**config.mk**
```make
export PLATFORM = ihp-sg13g2
export DESIGN_NAME = serial_add_ctrl
export DESIGN_NICKNAME = d
export VERILOG_FILES = /design/src/rtl/serial_add_pkg.sv /design/src/rtl/cla.sv /design/src/rtl/serial_add_ctrl.sv
export SDC_FILE = /design/constraint.sdc
export NUM_CORES = 1
export LEC_CHECK = 0
export BUFFER_PORTS_ARGS = -buffer_cell sg13g2_buf_4
export CORE_MARGIN = 24
export CORE_UTILIZATION = 40
export CTS_CLUSTER_SIZE = 4
export DETAILED_ROUTE_END_ITERATION = 6
export PLACE_DENSITY = 0.66
export SLEW_MARGIN = 25
export SYNTH_ARGS = -nofsm -noshare
export SYNTH_HDL_FRONTEND = slang
export SYNTH_SLANG_ARGS = --single-unit
```
**constraint.sdc**
```tcl
create_clock -name clk -period 8.8 [get_ports clk]
set_input_delay 1.32 -clock clk [delete_from_list [all_inputs] [get_ports clk]]
set_output_delay 1.32 -clock clk [all_outputs]
set_load 0.03 [all_outputs]
```
**src/rtl/serial_add_pkg.sv**
```systemverilog
// serial_add_pkg: shared FSM state encoding and counter sizing for serial_add_ctrl
package serial_add_pkg;
  typedef enum logic [1:0] {IDLE = 2'd0, RUN = 2'd1, DONE = 2'd2} state_t;
  function automatic int clog2_min1(input int v);
    for (int r = 1; r < 31; r++) if ((1 << r) >= v) return r;
    return 31;
  endfunction
endpackage

```
**src/rtl/cla.sv**
```systemverilog
// cla: N-bit carry-lookahead slice
//   a, b : N-bit addends    cin  : carry-in
//   sum  : N-bit sum        cout : carry-out
module cla #(
  parameter int N = 32
) (
  input  logic [N-1:0] a,
  input  logic [N-1:0] b,
  input  logic         cin,
  output logic [N-1:0] sum,
  output logic         cout
);
  logic [N-1:0] g;
  logic [N-1:0] p;
  logic         c;
  assign g = a & b;
  assign p = a ^ b;
  always_comb begin
    sum = '0;
    c = cin;
    for (int i = 0; i < N; i++) begin
      sum[i] = p[i] ^ c;
      c = g[i] | (p[i] & c);
    end
    cout = c;
  end
endmodule

```
**src/rtl/serial_add_ctrl.sv**
```systemverilog
// serial_add_ctrl: W=N*K-bit adder that reuses one N-bit cla slice over K cycles
//   clk, rst (async, active-high)
//   in_valid/in_ready, in_a, in_b, in_cin : operand handshake
//   out_valid/out_ready, out_y, out_cout  : result handshake (all outputs registered)
module serial_add_ctrl
  import serial_add_pkg::*;
#(
  parameter int N = 32,
  parameter int K = 4
) (
  input  logic           clk,
  input  logic           rst,
  input  logic           in_valid,
  output logic           in_ready,
  input  logic [N*K-1:0] in_a,
  input  logic [N*K-1:0] in_b,
  input  logic           in_cin,
  output logic           out_valid,
  input  logic           out_ready,
  output logic [N*K-1:0] out_y,
  output logic           out_cout
);
  localparam int W  = N * K;
  localparam int CW = clog2_min1(K);
  state_t        state;
  state_t        next;
  logic [W-1:0]  a_sh;
  logic [W-1:0]  b_sh;
  logic [W-1:0]  y_sh;
  logic          carry;
  logic [CW-1:0] cnt;
  logic [N-1:0]  slice_sum;
  logic          slice_cout;
  logic          last;
  cla #(.N(N)) u_cla (
    .a   (a_sh[N-1:0]),
    .b   (b_sh[N-1:0]),
    .cin (carry),
    .sum (slice_sum),
    .cout(slice_cout)
  );
  assign last = cnt == CW'(K - 1);
  always_ff @(posedge clk or posedge rst)
    if (rst) state <= IDLE;
    else state <= next;
  always_comb begin
    next = state;
    next = (state == IDLE) ? (in_valid ? RUN : IDLE) :
           (state == RUN)  ? (last ? DONE : RUN) :
           (state == DONE) ? (out_ready ? IDLE : DONE) : IDLE;
  end
  // Result slices enter at the top and migrate down, so after K shifts the
  // first (least-significant) slice sits at y_sh[N-1:0]; the concat-and-shift
  // form also stays legal when K=1.
  always_ff @(posedge clk or posedge rst)
    if (rst) begin
      a_sh  <= '0;
      b_sh  <= '0;
      y_sh  <= '0;
      carry <= 1'b0;
      cnt   <= '0;
    end else if (state == IDLE && in_valid) begin
      a_sh  <= in_a;
      b_sh  <= in_b;
      carry <= in_cin;
      cnt   <= '0;
    end else if (state == RUN) begin
      a_sh  <= a_sh >> N;
      b_sh  <= b_sh >> N;
      y_sh  <= W'({slice_sum, y_sh} >> N);
      carry <= slice_cout;
      cnt   <= cnt + 1'b1;
    end
  assign in_ready  = state == IDLE;
  assign out_valid = state == DONE;
  assign out_y     = y_sh;
  assign out_cout  = carry;
endmodule
```
**ihp-sg13g2_excerpts/config.mk**
```make
# From ihp-sg13g2/config.mk (excerpt)
# A value set with ?= is a default, which the design's own settings replace.
export DONT_USE_CELLS += \
sg13g2_lgcp_1 \
sg13g2_sighold \
sg13g2_slgcp_1 \
sg13g2_dfrbp_2
export CORE_MARGIN ?= 17.5
export PLACE_DENSITY ?= 0.65
export MIN_ROUTING_LAYER    ?= Metal2
export MAX_ROUTING_LAYER    ?= Metal5
```
**ihp-sg13g2_excerpts/tech.lef**
```lef
# From ihp-sg13g2/lef/sg13g2_tech.lef (excerpt)
LAYER Metal2
  TYPE ROUTING ;
  DIRECTION VERTICAL ;
  PITCH 0.48 ;
  WIDTH 0.20 ;
END Metal2
LAYER Metal3
  TYPE ROUTING ;
  DIRECTION HORIZONTAL ;
  PITCH 0.42 ;
  WIDTH 0.20 ;
END Metal3
LAYER Metal4
  TYPE ROUTING ;
  DIRECTION VERTICAL ;
  PITCH 0.48 ;
  WIDTH 0.20 ;
END Metal4
LAYER Metal5
  TYPE ROUTING ;
  DIRECTION HORIZONTAL ;
  PITCH 0.42 ;
  WIDTH 0.20 ;
END Metal5
# From ihp-sg13g2/lef/sg13g2_stdcell.lef (excerpt)
SITE CoreSite
  CLASS CORE ;
  SIZE 0.48 BY 3.78 ;
END CoreSite
```
**ihp-sg13g2_excerpts/setRC.tcl**
```tcl
# From ihp-sg13g2/setRC.tcl (excerpt)
# kohm/um and pF/um, for estimates until the routed wires are extracted.
set_layer_rc -layer Metal2 -resistance 2.53519E-03 -capacitance 1.69121E-04
set_layer_rc -layer Metal3 -resistance 1.54329E-03 -capacitance 1.82832E-04
set_layer_rc -layer Metal4 -resistance 6.31424E-04 -capacitance 1.66454E-04
set_layer_rc -layer Metal5 -resistance 6.84051E-04 -capacitance 8.57431E-05
set_wire_rc -signal -resistance 2.07259E-03 -capacitance 1.73072E-04
set_wire_rc -clock -resistance 2.48603E-03 -capacitance 1.44812E-04
```
**ihp-sg13g2_excerpts/cells.lib**
```liberty
/* An excerpt, not the whole library; the values are those that the flow read. Cells: for some kinds
   of gate, the type with the most instances after synthesis of the first run. It also covers part
   of the worst setup path after synthesis of the first run. Some of that path's arcs have their
   delay table, with only the index points near the path's slews and loads. Where several tables fit
   an arc's edges, the slowest sets its delay; tables that set no delay on this path are left out.
   Further tables are examples, with their first few index points only. Everything else is left out.
   */
/* ihp-sg13g2/lib/sg13g2_stdcell_typ_1p20V_25C.lib */
library (sg13g2_stdcell_typ_1p20V_25C) {
  delay_model : table_lookup;
  capacitive_load_unit (1,pf);
  leakage_power_unit : "1pW";
  time_unit : "1ns";
  voltage_unit : "1V";
  nom_temperature : 25;
  nom_voltage : 1.2;
  operating_conditions (sg13g2_stdcell_typ_1p20V_25C) {
    process : 1;
    temperature : 25;
    voltage : 1.2;
  }
  power_lut_template (POWER_7x7ds1) {
    variable_1 : input_transition_time;
    variable_2 : total_output_net_capacitance;
  }
  lu_table_template (TIMING_DELAY_7x7ds1) {
    variable_1 : input_net_transition;
    variable_2 : total_output_net_capacitance;
  }
  power_lut_template (passive_POWER_7x1ds1) {
    variable_1 : input_transition_time;
  }
  cell (sg13g2_a21o_1) {
    area : 12.7008;
    pin (X) {
      direction : "output";
      function : "((A1*A2)+B1)";
      timing () {
        related_pin : "A2";
        timing_sense : positive_unate;
        timing_type : combinational;
        when : "!B1";
        cell_rise (TIMING_DELAY_7x7ds1) {
          index_1 ("0.0186, 0.0966, 0.174, 0.3294");
          index_2 ("0.001, 0.0234, 0.039");
          values ( \
            "0.0846909, 0.155278, 0.199183", \
            "0.117911, 0.188922, 0.232824", \
            "0.142171, 0.214277, 0.258252", \
            "0.17877, 0.252846, 0.296815" \
          );
        }
      }
    }
    pin (A1) {
      direction : "input";
      capacitance : 0.00271758;
    }
    pin (A2) {
      direction : "input";
      capacitance : 0.00280734;
    }
    pin (B1) {
      direction : "input";
      capacitance : 0.00263163;
    }
  }
  cell (sg13g2_a22oi_1) {
    area : 10.8486;
    cell_leakage_power : 138.865;
    pin (Y) {
      direction : "output";
      function : "!((A1*A2)+(B1*B2))";
    }
    pin (A1) {
      direction : "input";
      capacitance : 0.00310361;
    }
    pin (A2) {
      direction : "input";
      capacitance : 0.00309569;
    }
    pin (B1) {
      direction : "input";
      capacitance : 0.00303787;
    }
    pin (B2) {
      direction : "input";
      capacitance : 0.00301539;
    }
  }
  cell (sg13g2_and2_1) {
    area : 9.072;
    pin (X) {
      direction : "output";
      function : "(A*B)";
      timing () {
        related_pin : "A";
        timing_sense : positive_unate;
        timing_type : combinational;
        cell_fall (TIMING_DELAY_7x7ds1) {
          index_1 ("0.0186, 0.0966");
          index_2 ("0.001, 0.0234");
          values ( \
            "0.0563805, 0.112298", \
            "0.0899375, 0.147249" \
          );
        }
      }
    }
    pin (A) {
      direction : "input";
      capacitance : 0.00254256;
    }
    pin (B) {
      direction : "input";
      capacitance : 0.00253612;
    }
  }
  cell (sg13g2_buf_1) {
    area : 7.2576;
    pin (X) {
      direction : "output";
      function : "A";
      timing () {
        related_pin : "A";
        timing_sense : positive_unate;
        timing_type : combinational;
        cell_rise (TIMING_DELAY_7x7ds1) {
          index_1 ("0.0186, 0.0966, 0.174");
          index_2 ("0.001, 0.0234, 0.039, 0.0648");
          values ( \
            "0.0497009, 0.115315, 0.158891, 0.230819", \
            "0.0829743, 0.149228, 0.192875, 0.26469", \
            "0.103788, 0.170779, 0.214343, 0.286279" \
          );
        }
        cell_fall (TIMING_DELAY_7x7ds1) {
          index_1 ("0.0186, 0.0966, 0.174");
          index_2 ("0.001, 0.0234");
          values ( \
            "0.0526983, 0.107891", \
            "0.0854813, 0.142136", \
            "0.105421, 0.163464" \
          );
        }
      }
    }
    pin (A) {
      direction : "input";
      capacitance : 0.00226339;
    }
  }
  cell (sg13g2_dfrbpq_1) {
    area : 48.9888;
    cell_leakage_power : 510.516;
    pin (Q) {
      direction : "output";
      function : "IQ";
    }
    pin (CLK) {
      direction : "input";
      capacitance : 0.00276968;
      internal_power () {
        rise_power (passive_POWER_7x1ds1) {
          index_1 ("0.0186, 0.0966");
          values ( \
            "0.0110468, 0.0106605" \
          );
        }
      }
    }
    pin (D) {
      direction : "input";
      capacitance : 0.00141962;
    }
    pin (RESET_B) {
      direction : "input";
      capacitance : 0.00508666;
    }
    ff (IQ,IQN) {
      clear : "RESET_B'";
      clocked_on : "CLK";
      next_state : "D";
    }
  }
  cell (sg13g2_nand2_1) {
    area : 7.2576;
    cell_leakage_power : 81.2456;
    pin (Y) {
      direction : "output";
      function : "!(A*B)";
      internal_power () {
        related_pin : "B";
        rise_power (POWER_7x7ds1) {
          index_1 ("0.0186, 0.0966, 0.174");
          index_2 ("0.001, 0.0234, 0.039");
          values ( \
            "0.00191815, 0.00206323, 0.00203896", \
            "0.00176814, 0.00192937, 0.00193448", \
            "0.00188254, 0.00186873, 0.00190522" \
          );
        }
      }
    }
    pin (A) {
      direction : "input";
      capacitance : 0.00288593;
    }
    pin (B) {
      direction : "input";
      capacitance : 0.00297812;
    }
  }
  cell (sg13g2_nor2_1) {
    area : 7.2576;
    pin (Y) {
      direction : "output";
      function : "!(A+B)";
      timing () {
        related_pin : "B";
        timing_sense : negative_unate;
        timing_type : combinational;
        cell_rise (TIMING_DELAY_7x7ds1) {
          index_1 ("0.0186, 0.0966");
          index_2 ("0.001, 0.0234");
          values ( \
            "0.0354437, 0.167884", \
            "0.0583183, 0.203188" \
          );
        }
      }
    }
    pin (A) {
      direction : "input";
      capacitance : 0.00304068;
    }
    pin (B) {
      direction : "input";
      capacitance : 0.00291906;
    }
  }
}
```
== After elaboration in Yosys (flattened, before gate mapping) ==
Cells that the tools add are included.
Widths: inputs -> output; s select.
Storage, ports and cells
  bits in registers: 389
  bits in latches: 0
  RAM bits: 0
  bits in read-only memories: 0
  bits of input ports: 261
  logic and storage cells: 127
  memories kept: 0
Cells by class
  add/subtract/negate cells: 1
  $mul: 0
  divide/modulo/power cells: 0
  magnitude comparators: 0
  equality and inequality tests: 3
  shifts and indexed selects: 0
  multiplexer cells: 14
  bitwise logic cells: 99
  reduce and logical (&&, ||, !) cells: 4
Operators by type and width (number)
  $mux 128: 4
  $and 1x1->1: 32
  $and 32x32->32: 1
  $or 1x1->1: 32
  $xor 1x1->1: 32
  $xor 32x32->32: 1
  $mux 2: 7
  $eq 2x2->1 const B: 2
  $mux 1: 3
  $add 2x1->2 const B: 1
  $eq 2x1->1 const B: 1
  $logic_not 2->1: 1
  $reduce_and 2->1: 1
  $reduce_bool 2->1: 1
  $logic_and 1x1->1: 1
  $not 1->1: 1

== Longest topological paths before layout ==
Gate-level depths: netlist of the first run.
  depth in word-level cells: 67
  gate-level depth with buffers: 13

== Hierarchy ==
Synthesis of the first run repeated with hierarchy kept, for this count alone.
Unflattened totals
  cells, all modules: 1962
  area, all modules: 35576.8 sq um
Modules (own cells, without submodules)
  serial_add_ctrl: times used 1, cells an instance 1649, area an instance 32429.2 sq um, sequential area each 19056.6 sq um
  cla: times used 1, cells an instance 313, area an instance 3147.6 sq um, sequential area each 0.0 sq um

== Least setup slack after synthesis of the first run ==
OpenSTA, ideal clock, no wires.
  path type: input port to flip-flop
  start point: input in_valid
  end point: register cnt[0]
  data arrival time: 2.078 ns
  data required time: 8.683 ns
  slack: 6.605 ns
  stages on the path: 7
  path buffers: 4
  cell sequence: and2_1 buf_1 nor2_1 buf_1 buf_1 buf_1 a21o_1
On the way
  word-level cells in the longest chain between the ends: 2
RTL lines
  start, declared: line serial_add_ctrl.sv:13  | input logic in_valid,
  $logic_and 1x1->1 (*): line serial_add_ctrl.sv:62  | end else if (state == IDLE && in_valid) begin
  $mux 2 or $reduce_bool 2->1 (tied branches)
  end signal, assigned: line serial_add_ctrl.sv:72  | cnt <= cnt + 1'b1;
  end, declared: line serial_add_ctrl.sv:31  | logic [CW-1:0] cnt;
Mark *: on every way between the ends. The rest lies on a longest branch, timed or not.
A chain may end at the register's enable or synchronous reset.

== Worst setup path in the final report of the first run ==
  start point: input in_valid
  end point: register a_sh[62]
On the way
  word-level cells in the longest chain between the ends: 2
RTL lines
  $logic_and 1x1->1 (*): line serial_add_ctrl.sv:62
  $mux 128 or $reduce_bool 2->1 (tied branches)
  end signal, assigned: line serial_add_ctrl.sv:63  | a_sh <= in_a;
  end signal, assigned: line serial_add_ctrl.sv:68  | a_sh <= a_sh >> N;
  end, declared: line serial_add_ctrl.sv:27  | logic [W-1:0] a_sh;
Marked as above.

== The excerpt's cells in the synthesized netlist of the first run ==
Cells by type
  nand2_1: number 567, area of all instances 4115.1 sq um
  dfrbpq_1: number 389, area of all instances 19056.6 sq um
  a22oi_1: number 195, area of all instances 2115.5 sq um
  buf_1: number 122, area of all instances 885.4 sq um
  nor2_1: number 34, area of all instances 246.8 sq um
  and2_1: number 14, area of all instances 127.0 sq um
  a21o_1: number 3, area of all instances 38.1 sq um
  other types (23): number 384, area of all instances 4799.1 sq um
  all cells: number 1708, area of all instances 31383.6 sq um

== Worst setup path after synthesis of the first run, arc by arc ==
OpenSTA, ideal clock, no wires.
Launch
  path type: input port to flip-flop
  input arrival: 1.3200 ns
Arc by arc
  and2_1: timing arc A -> X, edges fall -> fall, slew at the input 0.0000 ns, fanout 1, output load 0.0022 pF, arc delay 0.0514 ns, output arrival 1.3714 ns
  buf_1: timing arc A -> X, edges fall -> fall, slew at the input 0.0216 ns, fanout 8, output load 0.0185 pF, arc delay 0.0971 ns, output arrival 1.4685 ns
  nor2_1: timing arc B -> Y, edges fall -> rise, slew at the input 0.0655 ns, fanout 1, output load 0.0023 pF, arc delay 0.0573 ns, output arrival 1.5258 ns
  buf_1: timing arc A -> X, edges rise -> rise, slew at the input 0.0473 ns, fanout 6, output load 0.0138 pF, arc delay 0.0994 ns, output arrival 1.6252 ns
  buf_1: timing arc A -> X, edges rise -> rise, slew at the input 0.0660 ns, fanout 10, output load 0.0271 pF, arc delay 0.1464 ns, output arrival 1.7716 ns
  buf_1: timing arc A -> X, edges rise -> rise, slew at the input 0.1189 ns, fanout 10, output load 0.0307 pF, arc delay 0.1759 ns, output arrival 1.9475 ns
  a21o_1: timing arc A2 -> X, edges rise -> rise, slew at the input 0.1336 ns, fanout 1, output load 0.0014 pF, arc delay 0.1308 ns, output arrival 2.0783 ns
End of the path
  data arrival time: 2.0783 ns
  data required time: 8.6830 ns
  slack: 6.6047 ns

==> results.ini, run 1 <==
[pwr]
p_comb_share_pct=27.1
powerDensity_nw_per_um2=216
switching_share_pct=27.2
internal_power_mw=6.84
ir_drop_v=0.00439
pwr-share-seq_pct=42.6
power.switching_mw=2.55
p_leak_nw=2520
clkPwrFrac_pct=30.4
finalPower_mw=9.39

[timing]
fin_crit_ns=2.82
fin_skew_ns=0.00687
finalSetupTns_ns=0
drv_slew=0
hold_viol_final=0
min_period_over_period_pct=32.0
drv_fanout=1
tightest_slew_ns=0.400
slew-limit-headroom_pct=84.0
rsz0062_at_grt=false
setup_viol=0
max_freq_ghz=0.355

[grt]
grt_pass1_wl_um=115000
grt_max_degree=17
grt_pass1_vias=15000
grt_use_total_pct=9.50
grt_antenna_before_repair=0
overflow=0

[synthesis]
syn_nets=1969
synth_area_um2=31400
synth_seq_cells=389
synth_cells=1708
synthFlopType=dfrbpq_1
syn_area_per_cell_um2=18.4
yosysUniqueCellTypes=30
yosysWarnings=1
ys_seq_area_share_pct=60.7

[clock_network]
clock-sinks=389
postCtsSetupBuffers=0
post_cts_resized=0
cts_tree=built
cts-root-buf=buf_16
cts_made_buffers=115
htreeDepth=4
clock_path_buffers=3
insertion_delay_ns=0.33
clk_pin_slew_ns=0.02
holdBufCountCts=0

[routing]
drt_iter0_markers=940
vias=14600
drt_wl_total_um=79500
final_antenna_net_count=0
routedWlPerCell_um=34.3
via_per_inst=6.28
drcViolationCount=0
first_pass_iters=5

[cells_and_area]
multi_input_comb_area_um2=11300
final_cell_mix=nand2_1, buf_4, dfrbpq_1
syn_to_final_growth_pct=38.8
final_layout_size_suffix_gt1_share_pct=22.6
final_nets=2568
final_common_cell=nand2_1
seq_area_um2=19100
diodes=0
fillers=3927

[setup_path]
end_kind=flip-flop
cp_cell_sequence=buf_4 > and2_1 > nor2_1 > buf_1 > buf_1 > buf_1 > buf_1 > buf_1 > buf_1 > nand2_1 > nand2_1
cp_common_cell=buf_1
path_delay_family=buffers and inverters
cp_num_buf_inv=7
cp.required_ns=9.00
reg2reg_depth=11
cp_max_fo=8
r2r-start=out_cout
critPathSlowestCell=nor2_1
reg2reg_slack_ns=6.23
crit_path_max_incr_delay_ns=0.30
startpoint_type=input pin
crit_type=input pin to flip-flop
timing.rr.end=out_y[127]
crit_arrival_ns=3.02

[die]
dieWidth_um=328
rows=73
tap_cells=0
die_area_um2=108000
ios=392
initial_core_util_pct=40.7
die_h_um=328
coreArea_um2=77200

[outcome]
violations=max-fanout violations
status=complete, but fails checks

[min_path]
hold_depth=2
hold_start=a_sh[69]
min_path_type=flip-flop to flip-flop
whs_endpoint=a_sh[69]

[place]
detailedPlacementHpwl_um=65200
place_congestion=0.574
numPortBuffers=391

[flow_run]
drv_cap=0

## power by group through the flow
| stage | combinational (mW) | clock [mW] | sequential [mW] |
|---|---|---|---|
| final | 2.54 | 2.85 | 4.00 |
| after global routing | 2.80 | 2.95 | 4.09 |
| after CTS | 2.56 | 2.87 | 4.01 |
| after detailed placement | 2.54 | 0 | 4.03 |
| after global placement | 2.50 | 0 | 4.01 |
| after floorplan | 1.49 | 0 | 4.15 |
## flip-flops by register name, summed over array words and instances, names as in the netlist
register and count:
state 2, out_y 128, b_sh 128, cnt 2, out_cout 1, a_sh 128
## area by class of cell
cell class / count / area share (%)
inverters: 10 / 0.125
flip-flops and latches: 389 / 43.7
multi-input cells: 1184 / 26.0
repair buffers: 607 / 16.6
clock inverters: 2 / 0.0292
clock buffers: 129 / 13.4
## cell usage after synthesis (2+ instances only)
| cell | instances | area share (%) |
|---|---|---|
| a21o_1 | 3 | 0.12 |
| a21oi_1 | 23 | 0.66 |
| a221oi_1 | 10 | 0.46 |
| a22oi_1 | 195 | 6.7 |
| and2_1 | 14 | 0.40 |
| and3_1 | 3 | 0.12 |
| buf_1 | 122 | 2.8 |
| buf_4 | 2 | 0.093 |
| dfrbpq_1 | 389 | 61 |
| inv_1 | 10 | 0.17 |
| mux2_1 | 98 | 5.7 |
| nand2_1 | 567 | 13 |
| nand2b_1 | 6 | 0.17 |
| nand3_1 | 5 | 0.14 |
| nand3b_1 | 2 | 0.081 |
| nor2_1 | 34 | 0.79 |
| nor2b_1 | 5 | 0.14 |
| nor3_1 | 13 | 0.38 |
| nor4_1 | 3 | 0.10 |
| o21ai_1 | 125 | 3.6 |
| or2_1 | 12 | 0.35 |
| xnor2_1 | 40 | 1.9 |
| xor2_1 | 20 | 0.93 |
## through the flow
stage | util (%) | instance area [um^2] | instances | hold WS, ns | worst slack (ns)
floorplan | - | 31400 | 1708 | 0.267 | 0.727
global placement | 48.8 | 37700 | 2190 | 0.277 | 5.70
detailed placement | 48.8 | 37700 | 2190 | 0.280 | 5.66
CTS | 56.4 | 43600 | 2321 | 0.285 | 6.02
global route | 56.4 | 43600 | 2321 | 0.299 | 5.86
finish | 56.4 | 43600 | 2321 | 0.284 | 5.98
## per-layer routing
metal	up-vias	track usage, %	wire length (um)
Metal5	-	0	32
Metal4	6	0.0356	3030
Metal3	384	14.3	33400
Metal2	6799	24.7	43000
Metal1	7382	-	-
## logic make-up after synthesis
logic type | share of synthesized area (%)
buf+inv | 3.16
flops | 60.7
simple gates | 16.0
mux | 5.67
xor+xnor | 2.78
compound gates | 11.6
## worst reg2reg max path: stages, from the launching register on
cell      delay, ns
dfrbpq_1       0.31
a21oi_2        0.06
or3_1          0.19
a221oi_1       0.30
nor3_1         0.10
nor4_2         0.25
o21ai_1        0.28
a221oi_1       0.36
a221oi_1       0.19
nor2_2         0.13
o21ai_1        0.10
a221oi_1       0.15
## how the worst max path moves through the flow
stage	to	from	slack [ns]	cells past startpoint
final	a_sh[62]	in_valid	5.98	11
after global routing	a_sh[61]	in_valid	5.86	11
after CTS	a_sh[62]	in_valid	6.02	11
after detailed placement	a_sh[59]	in_valid	5.66	11
after global placement	a_sh[91]	in_valid	5.70	11
after floorplan	a_sh[0]	rst	0.73	1
Note: power is estimated with default switching activity, not from simulation.
==> run 2, diff against run 1 <==
- clock period: 8.8 -> 2.67 ns (I/O delays scaled with it)
==> results.ini, run 2 (same netlist as run 1, synthesis figures left out) <==
[outcome]
status=complete, but fails checks
violations=max-fanout violations

[place]
numPortBuffers=391  ; unchanged
detailedPlacementHpwl_um=65700  ; +0.82%
dp_slack_ns=0.234  ; -5.43 ns
place_congestion=0.572  ; -0.33%
placed_cells=2200  ; +0.46%

[cells_and_area]
multi_input_comb_area_um2=11300  ; unchanged
final_cell_mix=nand2_1, buf_4, dfrbpq_1
seq_area_um2=19100  ; unchanged
final_layout_size_suffix_gt1_share_pct=23.1  ; +0.50 points
diodes=0  ; unchanged
final_cell_count_no_fill=2331  ; +0.43%
fillers=3967  ; +1.0%
final_common_cell=nand2_1
final_nets=2578  ; +0.39%
syn_to_final_growth_pct=39.2

[die]
initial_core_util_pct=40.7  ; unchanged
tap_cells=0  ; unchanged
die_h_um=328  ; unchanged
dieWidth_um=328  ; unchanged
coreArea_um2=77200  ; unchanged
ios=392  ; unchanged
rows=73  ; unchanged
die_area_um2=108000  ; unchanged

[clock_network]
postCtsSetupBuffers=0  ; unchanged
htreeDepth=4  ; unchanged
clock-sinks=389  ; unchanged
insertion_delay_ns=0.33  ; about the same
cts_made_buffers=115  ; unchanged
post_cts_resized=0  ; unchanged
clock_path_buffers=3  ; unchanged
cts-root-buf=buf_16
cts_tree=built
clk_pin_slew_ns=0.02  ; about the same
holdBufCountCts=0  ; unchanged

[grt]
grt_use_total_pct=9.66  ; +0.17 points
grt_pass1_vias=15100  ; +0.73%
grt_max_degree=17  ; unchanged
grt_antenna_before_repair=0  ; unchanged
grt_pass1_wl_um=117000  ; +1.5%
overflow=0  ; unchanged

[timing]
holdWs_ns=0.227  ; -0.0574 ns
max_freq_ghz=0.405
min_period_over_period_pct=92.6
drv_fanout=1  ; unchanged
fin_skew_ns=0.0102  ; +0.00329 ns
fin_ws_ns=0.198  ; -5.78 ns
tightest_slew_ns=0.420  ; +0.0204 ns
finalSetupTns_ns=0  ; unchanged
fin_crit_ns=2.47
setup_viol=0  ; unchanged
rsz0062_at_grt=false
drv_slew=0  ; unchanged
hold_viol_final=0  ; unchanged
slew-limit-headroom_pct=83.2  ; -0.81 points

[min_path]
min_path_type=input pin to flip-flop
hold_start=in_a[100]
whs_endpoint=a_sh[100]
hold_depth=3  ; +1

[routing]
vias=14500  ; -0.42%
via_per_inst=6.22  ; -0.85%
drt_iter0_markers=942  ; +0.21%
final_antenna_net_count=0  ; unchanged
routedWlPerCell_um=34.9  ; +1.9%
wl_metal2_um=44700  ; +3.8%
wl_metal3_um=34200  ; +2.3%
first_pass_iters=5  ; unchanged
wl_metal4_um=2560  ; -15%
drcViolationCount=0  ; unchanged
drt_wl_total_um=81400  ; +2.4%

[setup_path]
cp_num_buf_inv=0  ; -7
cp.required_ns=2.85  ; -6.15 ns
crit_arrival_ns=2.66  ; -0.36 ns
critPathSlowestCell=a221oi_1
r2r-start=a_sh[0]
timing.rr.end=out_y[127]
reg2reg_slack_ns=0.20  ; -6.03 ns
reg2reg_depth=11  ; unchanged
end_kind=flip-flop
cp_common_cell=a221oi_1
cp_cell_sequence=a21oi_2 > or3_1 > a22oi_1 > nor4_1 > nor4_2 > o21ai_1 > a221oi_1 > a221oi_1 > nor2_2 > o21ai_1 > a221oi_1
path_delay_family=compound AO/OA/AOI/OAI gates
crit_type=flip-flop to flip-flop
crit_path_max_incr_delay_ns=0.33  ; +0.03 ns
cp_max_fo=6  ; -2
startpoint_type=flip-flop

[pwr]
p_leak_nw=2500  ; -0.57%
finalPower_mw=31.2  ; +230%
powerDensity_nw_per_um2=713  ; +230%
ir_drop_v=0.0185  ; +320%

[flow_run]
drv_cap=0  ; unchanged

[run 2: cell count changes in the layout (fill, tap and decap cells not counted), sizes merged]
cell	change
buf	+10
[run 2: where the power goes]
| group | switching, mW | internal (mW) |
|---|---|---|
| clock network | 2.46 | 6.98 |
| logic | 4.76 | 3.83 |
| registers | 1.37 | 11.8 |
| total | 8.60 | 22.6 |
[run 2: worst max-delay path by stage]
stage,startpoint,to,slack [ns],cells after the start
CTS,a_sh[0],out_y[127],0.22,11
global placement,a_sh[0],out_y[127],0.33,11
finish,a_sh[0],out_y[127],0.20,11
floorplan,rst,a_sh[0],0.38,1
detailed placement,a_sh[0],out_y[127],0.23,11
global route,a_sh[0],out_y[127],0.001,11
[run 2: stage by stage]
step	area, um^2	util, %
5_1_grt	43700	56.6
2_1_floorplan	31400	-
3_5_place_dp	37800	49.0
6_report	43700	56.6
3_3_place_gp	37800	49.0
4_1_cts	43700	56.6
[run 2: metal layers]
layer	GRT usage (%)	part of all wire [%]	vias up
Metal1	-	-	7403
Metal2	25.3	55	6784
Metal5	0	0.0037	-
Metal4	0.0237	3.2	2
Metal3	14.4	42	321
[run 2: worst register-to-register path, stage delays in order (launching register included)]
cell and delay, ns:
dfrbpq_1 0.24, a21oi_2 0.09, or3_1 0.17, a22oi_1 0.23
nor4_1 0.12, nor4_2 0.26, o21ai_1 0.30, a221oi_1 0.33
a221oi_1 0.18, nor2_2 0.13, o21ai_1 0.11, a221oi_1 0.16
[run 2: cell type report]
type                            instances  share of cell area, %
Clock buffer                          129                   13.4
Sequential cell                       389                   43.6
Multi-Input combinational cell       1184                   25.9
Timing Repair Buffer                  617                   16.9
Inverter                               10                  0.137
Clock inverter                          2                 0.0291
==> run 3, diff against run 2 <==
- CORE_UTILIZATION: 40 -> 55
- PLACE_DENSITY: 0.66 -> 0.85
==> results.ini, run 3 (same netlist as run 1, synthesis figures left out) <==
[setup_path]
end_kind=flip-flop
r2r-start=a_sh[0]
path_delay_family=compound AO/OA/AOI/OAI gates
cp_max_fo=6  ; unchanged
cp_cell_sequence=a21oi_2 > or3_1 > a221oi_1 > nor3_1 > nor4_2 > o21ai_1 > a221oi_1 > buf_2 > a221oi_1 > nor2_2 > o21ai_1 > a221oi_1
cp_common_cell=a221oi_1
critPathSlowestCell=a221oi_1
startpoint_type=flip-flop
cp.required_ns=2.93  ; +0.08 ns
timing.rr.end=out_y[127]
crit_path_max_incr_delay_ns=0.30  ; -0.03 ns
crit_arrival_ns=2.70  ; +0.04 ns
cp_num_buf_inv=1  ; +1
reg2reg_slack_ns=0.22  ; +0.02 ns
crit_type=flip-flop to flip-flop
reg2reg_depth=12  ; +1

[pwr]
clkPwrFrac_pct=29.9  ; -0.4 points
switching_share_pct=28.0  ; +0.48 points
p_comb_share_pct=28.1  ; +0.5 points
pwr-share-seq_pct=42.0  ; -0.2 points
powerDensity_nw_per_um2=718  ; +0.62%
p_leak_nw=1230  ; -51%
power.switching_mw=8.79  ; +2.3%
internal_power_mw=22.5  ; -0.14%
ir_drop_v=0.00908  ; -51%

[cells_and_area]
multi_input_comb_area_um2=11300  ; unchanged
final_common_cell=nand2_1
syn_to_final_growth_pct=39.1  ; about the same
final_layout_size_suffix_gt1_share_pct=23.0  ; -0.12 points
diodes=0  ; unchanged
fillers=1980  ; -50%
final_cell_mix=nand2_1, buf_4, dfrbpq_1
seq_area_um2=19100  ; unchanged
final_nets=2581  ; +0.12%

[routing]
routedWlPerCell_um=35.2  ; +0.82%
final_antenna_net_count=0  ; unchanged
drcViolationCount=0  ; unchanged
first_pass_iters=5  ; unchanged
drt_wl_total_um=82200  ; +0.95%
drt_iter0_markers=1342  ; +42%
via_per_inst=6.65  ; +6.8%
vias=15500  ; +7.0%

[die]
die_area_um2=82300  ; -24%
dieWidth_um=287  ; -13%
tap_cells=0  ; unchanged
die_h_um=287  ; -13%
coreArea_um2=55900  ; -28%
rows=62  ; -15%
ios=392  ; unchanged
initial_core_util_pct=56.1  ; +15 points

[timing]
min_period_over_period_pct=91.7  ; -0.85 points
rsz0062_at_grt=false
hold_viol_final=0  ; unchanged
drv_fanout=1  ; unchanged
fin_crit_ns=2.45  ; -0.0226 ns
tightest_slew_ns=0.524  ; +0.104 ns
fin_skew_ns=0.00867  ; -0.00149 ns
fin_ws_ns=0.221  ; +0.0226 ns
max_freq_ghz=0.408  ; +0.92%
drv_slew=0  ; unchanged
setup_viol=0  ; unchanged
slew-limit-headroom_pct=79.1  ; -4.1 points
finalSetupTns_ns=0  ; unchanged

[clock_network]
insertion_delay_ns=0.41  ; +0.08 ns
htreeDepth=4  ; unchanged
cts_made_buffers=115  ; unchanged
cts-root-buf=buf_8
clk_pin_slew_ns=0.02  ; about the same
cts_tree=built
clock_path_buffers=3  ; unchanged
clock-sinks=389  ; unchanged

[outcome]
violations=max-fanout violations
status=complete, but fails checks

[grt]
grt_use_total_pct=12.7  ; +3.1 points
grt_pass1_wl_um=120000  ; +2.2%
metal3_usage_pct=18.1  ; +3.7 points
grtUsagemetal4_pct=1.33  ; +1.3 points
overflow=0  ; unchanged
grtUsagemetal2_pct=33.1  ; +7.9 points
grt_pass1_vias=15400  ; +2.1%
grt_antenna_before_repair=0  ; unchanged
grt_max_degree=17  ; unchanged
busiest_layer=Metal2

[place]
numPortBuffers=391  ; unchanged
dp_slack_ns=0.317  ; +0.0832 ns
detailedPlacementHpwl_um=62300  ; -5.3%
place_congestion=0.573  ; +0.16%

[flow_run]
drv_cap=0  ; unchanged

[min_path]
min_path_type=input pin to flip-flop
hold_start=in_b[106]
whs_endpoint=b_sh[106]
hold_depth=3  ; unchanged

[run 3: cell types whose count changed in the layout (fill, tap and decap cells not counted)]
cell / previous run / this run
buf_1: 213 / 218
buf_16: 129 / 128
buf_2: 8 / 10
buf_4: 394 / 392
buf_8: 2 / 1
[run 3: power groups by stage]
| stage | Sequential, mW | Combinational, mW | Clock (mW) |
|---|---|---|---|
| floorplan | 13.5 | 4.90 | 0 |
| global placement | 13.1 | 8.26 | 0 |
| detailed placement | 13.2 | 8.52 | 0 |
| CTS | 13.2 | 8.75 | 9.38 |
| global route | 13.4 | 9.53 | 9.63 |
| finish | 13.2 | 8.80 | 9.37 |
[run 3: cell type report]
type	count	share of cell area, %
clock buffer	129	13.4
clock inverter	2	0.0291
multi-input combinational	1184	26.0
sequential	389	43.6
inverter	10	0.137
timing repair buffer	620	16.9
[run 3: worst max-delay path by stage]
| stage | cells past startpoint | endpoint | from |
|---|---|---|---|
| after floorplan | 1 | a_sh[0] | rst |
| after global placement | 11 | out_y[127] | a_sh[0] |
| after detailed placement | 11 | out_y[127] | a_sh[0] |
| after CTS | 11 | out_y[127] | a_sh[0] |
| after global routing | 12 | out_y[127] | a_sh[0] |
| final | 12 | out_y[127] | a_sh[0] |
[run 3: per-stage QoR]
| step | hold slack (ns) | power (mW) | cells | utilization (%) | cell area (um^2) |
|---|---|---|---|---|---|
| 6_report | 0.155 | 31.3 | 2334 | 78.1 | 43700 |
| 5_1_grt | 0.106 | 32.6 | 2334 | 78.1 | 43700 |
| 4_1_cts | 0.108 | 31.3 | 2332 | 78.1 | 43600 |
| 3_5_place_dp | 0.279 | 21.7 | 2201 | 67.6 | 37800 |
| 3_3_place_gp | 0.276 | 21.3 | 2201 | 67.6 | 37800 |
| 2_1_floorplan | 0.267 | 18.4 | 1708 | - | 31400 |
[run 3: repair_timing]
| item | in CTS | in global routing |
|---|---|---|
| resized for setup | 0 | 0 |
| setup buffers | 0 | 2 |
| hold buffers | 0 | 0 |
| endpoints found under the setup margin | 0 | 4 |
[run 3: worst min-delay path: stages]
cell	delay (ns)
buf_4	0.06
nand2_1	0.03
o21ai_1	0.04
[run 3: layer usage]
metal   wire length (um)  vias to the layer above
Metal1                 -                     7425
Metal2             42100                     7323
Metal5                84                        -
Metal3             33100                      757
Metal4              6870                       14
